===== config.mk =====
export PLATFORM = asap7
export DESIGN_NAME = mips_cpu_bus
export DESIGN_NICKNAME = d
export VERILOG_FILES = /design/src/rtl/mips_cpu_bus.sv
export SDC_FILE = /design/constraint.sdc
export NUM_CORES = 2
export LEC_CHECK = 0
export BUFFER_PORTS_ARGS = -buffer_cell BUFx2_ASAP7_75t_R
export CAP_MARGIN = 10
export CORE_MARGIN = 1.5
export CORE_UTILIZATION = 46
export CORNER = BC
export CTS_CLUSTER_DIAMETER = 20
export DETAILED_ROUTE_END_ITERATION = 12
export GPL_TIMING_DRIVEN = 0
export PLACE_DENSITY = 0.75
export SETUP_SLACK_MARGIN = 2.0
export SLEW_MARGIN = 20
export SYNTH_ARGS = -nofsm -noshare
export SYNTH_HDL_FRONTEND = slang
export SYNTH_SLANG_ARGS = --single-unit

===== constraint.sdc =====
# times in ps, capacitances in fF
create_clock -name clk -period 760 [get_ports clk]
set_input_delay 114 -clock clk [delete_from_list [all_inputs] [get_ports clk]]
set_output_delay 114 -clock clk [all_outputs]
set_load 1 [all_outputs]

===== src/rtl/mips_cpu_bus.sv =====
// ============================================================================
//  Module   : mips_cpu_bus
//  Purpose  : Multicycle MIPS32 subset CPU with one shared Avalon-MM style
//             memory port used for both instruction fetch and data access.
//             Boots at RESET_VECTOR, halts when it would fetch address 0.
//  Revision : 1.0  initial release
// ============================================================================
`default_nettype none

module mips_cpu_bus #(
    parameter logic [31:0] RESET_VECTOR = 32'hBFC00000
) (
    input  logic        clk,
    input  logic        reset,
    output logic        active,
    output logic [31:0] register_v0,
    output logic [31:0] address,
    output logic        write,
    output logic        read,
    input  logic        waitrequest,
    output logic [31:0] writedata,
    output logic [3:0]  byteenable,
    input  logic [31:0] readdata
);

    // Primary opcodes
    localparam logic [5:0] c_OP_SPECIAL = 6'h00;
    localparam logic [5:0] c_OP_J       = 6'h02;
    localparam logic [5:0] c_OP_JAL     = 6'h03;
    localparam logic [5:0] c_OP_BEQ     = 6'h04;
    localparam logic [5:0] c_OP_BNE     = 6'h05;
    localparam logic [5:0] c_OP_ADDIU   = 6'h09;
    localparam logic [5:0] c_OP_SLTI    = 6'h0A;
    localparam logic [5:0] c_OP_SLTIU   = 6'h0B;
    localparam logic [5:0] c_OP_ANDI    = 6'h0C;
    localparam logic [5:0] c_OP_ORI     = 6'h0D;
    localparam logic [5:0] c_OP_XORI    = 6'h0E;
    localparam logic [5:0] c_OP_LUI     = 6'h0F;
    localparam logic [5:0] c_OP_LW      = 6'h23;
    localparam logic [5:0] c_OP_SW      = 6'h2B;

    // SPECIAL function codes
    localparam logic [5:0] c_FN_SLL  = 6'h00;
    localparam logic [5:0] c_FN_SRL  = 6'h02;
    localparam logic [5:0] c_FN_SRA  = 6'h03;
    localparam logic [5:0] c_FN_JR   = 6'h08;
    localparam logic [5:0] c_FN_JALR = 6'h09;
    localparam logic [5:0] c_FN_ADDU = 6'h21;
    localparam logic [5:0] c_FN_SUBU = 6'h23;
    localparam logic [5:0] c_FN_AND  = 6'h24;
    localparam logic [5:0] c_FN_OR   = 6'h25;
    localparam logic [5:0] c_FN_XOR  = 6'h26;
    localparam logic [5:0] c_FN_SLT  = 6'h2A;
    localparam logic [5:0] c_FN_SLTU = 6'h2B;

    typedef enum logic [2:0] {
        S_FETCH = 3'd0,
        S_EXEC  = 3'd1,
        S_MEM   = 3'd2,
        S_WB    = 3'd3,
        S_HALT  = 3'd4
    } state_t;

    state_t      r_state;
    state_t      w_state_nxt;
    logic        r_active;

    logic [31:0] r_pc;          // address of the instruction being executed
    logic        r_br_pending;  // a branch/jump resolved, slot still to run
    logic [31:0] r_br_target;
    logic [31:0] r_gpr [0:31];

    logic [31:0] r_mem_addr;
    logic [31:0] r_wdata;
    logic        r_is_store;
    logic [4:0]  r_load_rt;

    // Instruction fields: the fetched word is only valid during EXEC
    logic [31:0] w_ir;
    logic [5:0]  w_op;
    logic [4:0]  w_rs;
    logic [4:0]  w_rt;
    logic [4:0]  w_rd;
    logic [4:0]  w_shamt;
    logic [5:0]  w_funct;
    logic [31:0] w_simm;
    logic [31:0] w_zimm;
    logic [31:0] w_rs_val;
    logic [31:0] w_rt_val;
    logic [31:0] w_pc4;
    logic [31:0] w_pc8;
    logic [31:0] w_next_pc;
    logic [31:0] w_mem_addr;

    logic        w_wr_en;
    logic [4:0]  w_wr_idx;
    logic [31:0] w_wr_data;
    logic        w_jump;
    logic [31:0] w_jump_target;
    logic        w_is_load;
    logic        w_is_store;

    assign w_ir       = readdata;
    assign w_op       = w_ir[31:26];
    assign w_rs       = w_ir[25:21];
    assign w_rt       = w_ir[20:16];
    assign w_rd       = w_ir[15:11];
    assign w_shamt    = w_ir[10:6];
    assign w_funct    = w_ir[5:0];
    assign w_simm     = {{16{w_ir[15]}}, w_ir[15:0]};
    assign w_zimm     = {16'h0000, w_ir[15:0]};
    assign w_rs_val   = (w_rs == 5'd0) ? 32'h0 : r_gpr[w_rs];
    assign w_rt_val   = (w_rt == 5'd0) ? 32'h0 : r_gpr[w_rt];
    assign w_pc4      = r_pc + 32'd4;
    assign w_pc8      = r_pc + 32'd8;
    // The delay slot runs first; a resolved target takes effect after it
    assign w_next_pc  = r_br_pending ? r_br_target : w_pc4;
    assign w_mem_addr = (w_rs_val + w_simm) & 32'hFFFF_FFFC;

    assign active      = r_active;
    assign register_v0 = r_gpr[2];

    // Decode and ALU: result, destination and control flow of the current IR
    always_comb begin
        w_wr_en       = 1'b0;
        w_wr_idx      = w_rd;
        w_wr_data     = 32'h0;
        w_jump        = 1'b0;
        w_jump_target = 32'h0;
        w_is_load     = 1'b0;
        w_is_store    = 1'b0;
        case (w_op)
            c_OP_SPECIAL: begin
                w_wr_en = 1'b1;
                case (w_funct)
                    c_FN_ADDU: w_wr_data = w_rs_val + w_rt_val;
                    c_FN_SUBU: w_wr_data = w_rs_val - w_rt_val;
                    c_FN_AND:  w_wr_data = w_rs_val & w_rt_val;
                    c_FN_OR:   w_wr_data = w_rs_val | w_rt_val;
                    c_FN_XOR:  w_wr_data = w_rs_val ^ w_rt_val;
                    c_FN_SLT:  w_wr_data = ($signed(w_rs_val) < $signed(w_rt_val)) ? 32'd1 : 32'd0;
                    c_FN_SLTU: w_wr_data = (w_rs_val < w_rt_val) ? 32'd1 : 32'd0;
                    c_FN_SLL:  w_wr_data = w_rt_val << w_shamt;
                    c_FN_SRL:  w_wr_data = w_rt_val >> w_shamt;
                    c_FN_SRA:  w_wr_data = $unsigned($signed(w_rt_val) >>> w_shamt);
                    c_FN_JR: begin
                        w_wr_en       = 1'b0;
                        w_jump        = 1'b1;
                        w_jump_target = w_rs_val;
                    end
                    c_FN_JALR: begin
                        w_wr_data     = w_pc8;
                        w_jump        = 1'b1;
                        w_jump_target = w_rs_val;
                    end
                    default:   w_wr_en = 1'b0;
                endcase
            end
            c_OP_J: begin
                w_jump        = 1'b1;
                w_jump_target = {w_pc4[31:28], w_ir[25:0], 2'b00};
            end
            c_OP_JAL: begin
                w_jump        = 1'b1;
                w_jump_target = {w_pc4[31:28], w_ir[25:0], 2'b00};
                w_wr_en       = 1'b1;
                w_wr_idx      = 5'd31;
                w_wr_data     = w_pc8;
            end
            c_OP_BEQ: begin
                w_jump        = (w_rs_val == w_rt_val);
                w_jump_target = w_pc4 + (w_simm << 2);
            end
            c_OP_BNE: begin
                w_jump        = (w_rs_val != w_rt_val);
                w_jump_target = w_pc4 + (w_simm << 2);
            end
            c_OP_ADDIU: begin
                w_wr_en   = 1'b1;
                w_wr_idx  = w_rt;
                w_wr_data = w_rs_val + w_simm;
            end
            c_OP_SLTI: begin
                w_wr_en   = 1'b1;
                w_wr_idx  = w_rt;
                w_wr_data = ($signed(w_rs_val) < $signed(w_simm)) ? 32'd1 : 32'd0;
            end
            c_OP_SLTIU: begin
                w_wr_en   = 1'b1;
                w_wr_idx  = w_rt;
                w_wr_data = (w_rs_val < w_simm) ? 32'd1 : 32'd0;
            end
            c_OP_ANDI: begin
                w_wr_en   = 1'b1;
                w_wr_idx  = w_rt;
                w_wr_data = w_rs_val & w_zimm;
            end
            c_OP_ORI: begin
                w_wr_en   = 1'b1;
                w_wr_idx  = w_rt;
                w_wr_data = w_rs_val | w_zimm;
            end
            c_OP_XORI: begin
                w_wr_en   = 1'b1;
                w_wr_idx  = w_rt;
                w_wr_data = w_rs_val ^ w_zimm;
            end
            c_OP_LUI: begin
                w_wr_en   = 1'b1;
                w_wr_idx  = w_rt;
                w_wr_data = {w_ir[15:0], 16'h0000};
            end
            c_OP_LW:  w_is_load  = 1'b1;
            c_OP_SW:  w_is_store = 1'b1;
            default:  w_wr_en    = 1'b0;
        endcase
    end

    // Next state and bus outputs; bus outputs depend only on registered state
    always_comb begin
        w_state_nxt = r_state;
        address     = r_pc;
        read        = 1'b0;
        write       = 1'b0;
        byteenable  = 4'b1111;
        writedata   = r_wdata;
        case (r_state)
            S_FETCH: begin
                read = r_active;
                if (r_active && !waitrequest) begin
                    w_state_nxt = S_EXEC;
                end
            end
            S_EXEC: begin
                if (w_is_load || w_is_store) begin
                    w_state_nxt = S_MEM;
                end else if (w_next_pc == 32'h0) begin
                    w_state_nxt = S_HALT;
                end else begin
                    w_state_nxt = S_FETCH;
                end
            end
            S_MEM: begin
                address = r_mem_addr;
                read    = !r_is_store;
                write   = r_is_store;
                if (!waitrequest) begin
                    if (!r_is_store) begin
                        w_state_nxt = S_WB;
                    end else if (r_pc == 32'h0) begin
                        w_state_nxt = S_HALT;
                    end else begin
                        w_state_nxt = S_FETCH;
                    end
                end
            end
            S_WB: begin
                w_state_nxt = (r_pc == 32'h0) ? S_HALT : S_FETCH;
            end
            S_HALT: begin
                w_state_nxt = S_HALT;
            end
            default: begin
                w_state_nxt = S_HALT;
            end
        endcase
    end

    // State register; active rises on the first edge out of reset
    always_ff @(posedge clk or negedge reset) begin
        if (!reset) begin
            r_state  <= S_FETCH;
            r_active <= 1'b0;
        end else begin
            r_state  <= w_state_nxt;
            r_active <= (w_state_nxt != S_HALT);
        end
    end

    // PC and pending branch target advance once per instruction, in EXEC
    always_ff @(posedge clk or negedge reset) begin
        if (!reset) begin
            r_pc         <= RESET_VECTOR;
            r_br_pending <= 1'b0;
            r_br_target  <= 32'h0;
        end else if (r_state == S_EXEC) begin
            r_pc         <= w_next_pc;
            r_br_pending <= w_jump;
            r_br_target  <= w_jump_target;
        end
    end

    // Latch load/store address, store data and load destination for MEM/WB
    always_ff @(posedge clk or negedge reset) begin
        if (!reset) begin
            r_mem_addr <= 32'h0;
            r_wdata    <= 32'h0;
            r_is_store <= 1'b0;
            r_load_rt  <= 5'd0;
        end else if ((r_state == S_EXEC) && (w_is_load || w_is_store)) begin
            r_mem_addr <= w_mem_addr;
            r_wdata    <= w_rt_val;
            r_is_store <= w_is_store;
            r_load_rt  <= w_rt;
        end
    end

    // Register file write-back; $0 is never written
    always_ff @(posedge clk or negedge reset) begin
        if (!reset) begin
            for (int i = 0; i < 32; i++) begin
                r_gpr[i] <= 32'h0;
            end
        end else if ((r_state == S_EXEC) && w_wr_en && (w_wr_idx != 5'd0)) begin
            r_gpr[w_wr_idx] <= w_wr_data;
        end else if ((r_state == S_WB) && (r_load_rt != 5'd0)) begin
            r_gpr[r_load_rt] <= readdata;
        end
    end

endmodule

`default_nettype wire


==> flow_metrics.tcl <==
set metrics [dict create \
    outcome "complete, but fails checks" \
    violations "max-slew violations, negative setup slack" \
    route.detailed.drc 0 \
    syn_inst 10137 \
    use_m2_pct 43.9 \
    grt_start_max_net_pins 106 \
    vias 151532 \
    ios 138 \
    start_util_pct 46.2 \
    ys_ff_latch 1129 \
    first_global_vias 114220 \
    syn2layout_area_growth_pct 9.05 \
    worst_setup_path_start_kind "input port" \
    synth_top_area_cell "DFFASRHQNx1" \
    r2r_start "r_gpr[259]$_DFFE_PN0P_" \
    p_seq_share_pct 28.2 \
    busiest_layer "M3" \
    pwr-share-clk_pct 32.1 \
    r2r_end "r_gpr[416]$_DFFE_PN0P_" \
    die-area_mm2 0.00327 \
    rsz0062_at_grt "no" \
    synth_top_area_share_pct 31.7 \
    p_total_uw 7310 \
    die_w_um 57.2 \
    intPower_uw 4380 \
    worstMarginPinSlew_ps 347 \
    gr-usage-all-layers_pct 27.8 \
    cts_tree "built" \
    antenna_left 0 \
    vias_per_cell 12.5 \
    grt_first_pass_wirelength_mm 101 \
    rr_worst_depth 24 \
    max_freq_mhz 1280 \
    netlist_area_mm2 0.00135 \
    overflow 0 \
    h-tree-depth 3 \
    numCtsBuffers 66 \
    nNetsFinal 11514 \
    drive_above_1_share_pct 36.1 \
    routabilityCongestion 0.941 \
    hold_viol_final 0 \
    power_switching_share_pct 40.0 \
    finalWorstSetupSlack_ps -22.9 \
    required_ps 841 \
    power_density_mw_per_mm2 4960 \
    p_comb_share_pct 39.8 \
    clk_latency_ps 99 \
    ir_drop_mv 4.47 \
    tns_ps -617 \
    r2r_slack_ps 65 \
    seq_area_frac_synth_pct 31.7 \
    path_class "input port to flip-flop" \
    core_mm2 0.00292 \
    yosys-top-cells-area "DFFASRHQNx1, NAND2x1, OA211x2" \
    finalSetupViolCount 55 \
    use_m4_pct 24.4 \
    finClkSkew_ps 20.6 \
    crit_end "r_gpr[416]$_DFFE_PN0P_" \
    cts_sinks 1129 \
    maxCapViolations 0 \
    period_share_pct 103 \
    leakage_uw 0.877 \
    fp-row-count 200 \
    firstDrtPassIters 9 \
    power.switching_uw 2920 \
    cp-startpoint "readdata[22]" \
    avgSynthCellArea_um2 0.133 \
    crit_path_end_kind "flip-flop" \
    clk_pin_slew_worst_paths_ps 13 \
    synth_cell_types 50 \
    slew_headroom_pct -8.59 \
    yosys_most_used_dff "DFFASRHQNx1" \
    m3_usage_pct 45.3 \
    cts_buffer_depth 3 \
    drv_slew 97 \
    die_h_um 57.2 \
    async_flop_share_pct 100 \
    clockRootBuffer "BUFx16f" \
    ys_warn_count 1 \
    wl_per_cell_um 6.72 \
    drt_wl_total_mm 81.5 \
    port_buffers 120 \
    arrival_ps 864 \
    hold_class "input port to asynchronous set/reset pin" \
    dp_hpwl_mm 59.6 \
    fin_crit_ps 783 \
    drt_iter0_drc 9336 \
    worstPathMaxFanout 10 \
    antenna-diode-count 0 \
]
-- cell families after synthesis --
kind of cell / share of synthesized area, %
AND/OR/NAND/NOR: 16.3
XOR/XNOR: 2.68
other: 0.00324
AO/OA/AOI/OAI: 39.5
buffers and inverters: 9.10
adder cells (fa/ha/maj): 0.673
flip-flops: 31.7
-- metrics by stage --
stage | cells | hold WS (ps) | setup slack, ps | utilization (%) | cell area [um2]
after detailed placement | 12004 | 45.6 | -113 | 48.9 | 1430
after global routing | 12129 | 24.0 | 4.51 | 50.4 | 1470
after global placement | 11991 | 44.1 | -1113 | 48.8 | 1430
after floorplan | 11269 | 42.1 | 83.9 | - | 1400
final | 12129 | 31.3 | -22.9 | 50.4 | 1470
after CTS | 12126 | 16.7 | 3.41 | 50.3 | 1470
-- synth_stat cells (all sizes together) (11+ instances only) --
cell and number:
AO31 31, OA21 502, OA221 15, OR3 280, AO22 29, AO32 144
NOR2 196, INV 751, AO211 14, AOI22 15, OR2 113, NOR3 17
BUF 1200, AO222 486, OA211 819, OAI21 198, OA22 18, AOI211 141
OR4 71, AO221 255, XNOR2 175, AOI21 131, AND4 56, XOR2 50
NAND3 11, AND3 208, AOI221 23, AO33 28, DFFASRHQN 1129, OAI22 414
MAJ 60, AO21 1003, AND2 345, AND5 19, NAND2 1146, OA31 17
-- power groups by stage --
stage	clock (uW)	combinational, uW	sequential, uW
after floorplan	0	2120	2030
after global placement	0	2700	2230
after detailed placement	0	2740	2090
after CTS	2290	2740	2050
after global routing	2350	2860	2050
final	2340	2910	2060
-- cell type report --
cell class / instances / area, um2
plain buffers: 1200 / 90.3
clock buffers: 84 / 32.3
clock inverters: 38 / 8.21
fillers: 14381 / 1450
inverters: 751 / 32.9
multi-input cells: 7056 / 801
flip-flops and latches: 1129 / 428
well taps: 602 / 17.6
tie cells: 1133 / 49.6
repair buffers: 136 / 13.6
-- worst max-delay path, stage by stage --
cell and delay, ps:
BUFx2 17, INVx2 19, BUFx2 35, AND2x4 38
BUFx3 39, AOI211x1 21, AO221x2 42, NAND2x2 25
BUFx3 28, AOI22x1 15, OR4x1 31, NAND2x1 19
AO21x1 21, AO221x1 27, AO22x1 25, OAI21x1 8
AO21x1 16, OA21x2 14, MAJx2 24, FAx1 20
INVx1 9, AND5x1 18, AO221x1 23, OR4x1 29
AO21x1 21, AO21x1 37, BUFx2 37, AO222x2 34
-- per-layer routing --
| layer | vias up | wire (um) |
|---|---|---|
| M6 | 674 | 4760 |
| M7 | - | 795 |
| M4 | 9841 | 19200 |
| M1 | 39187 | - |
| M5 | 3304 | 11900 |
| M2 | 72736 | 15000 |
| M3 | 25790 | 29800 |
-- flip-flops by register name, indices dropped and copies added, names as in the netlist --
signal	flops
r_is_store	1
register_v0	32
r_br_target	32
r_pc	32
writedata	32
r_load_rt	5
r_mem_addr	30
r_br_pending	1
active	1
r_state	3
r_gpr	960
-- layout by cell type (no fill, tap or decap), types with 208 or more instances in the layout --
cell / netlist / routed
AND2x2: 344 / 342
AND3x1: 208 / 208
AO21x1: 1002 / 1002
AO221x1: 253 / 250
AO222x2: 486 / 486
BUFx2: 1082 / 1190
DFFASRHQNx1: 1129 / 1129
INVx1: 748 / 745
NAND2x1: 1146 / 1137
OA211x2: 819 / 819
OA21x2: 502 / 502
OAI22x1: 414 / 414
OR3x1: 280 / 280
TIEHIx1: 1 / 1133
-- timing repair --
| action | in CTS | in global routing |
|---|---|---|
| hold buffers | 0 | 0 |
| pin swaps | 0 | 2 |
| setup endpoints to repair | 41 | 61 |
| resized for setup | 4 | 30 |
| setup buffers | 0 | 2 |
-- worst min path at each step --
stage / startpoint / to / slack (ps) / cells past startpoint
2_1_floorplan: r_gpr[779]$_DFFE_PN0P_ / r_gpr[779]$_DFFE_PN0P_ / 42 / 1
3_3_place_gp: r_gpr[779]$_DFFE_PN0P_ / r_gpr[779]$_DFFE_PN0P_ / 44 / 1
3_5_place_dp: r_gpr[779]$_DFFE_PN0P_ / r_gpr[779]$_DFFE_PN0P_ / 46 / 1
4_1_cts: reset / r_pc[1]$_DFFE_PN0P_ / 17 / 1
5_1_grt: reset / r_pc[20]$_DFFE_PN0P_ / 24 / 1
6_report: reset / r_pc[30]$_DFFE_PN0P_ / 31 / 1
Power figures use the tool's default switching activity.
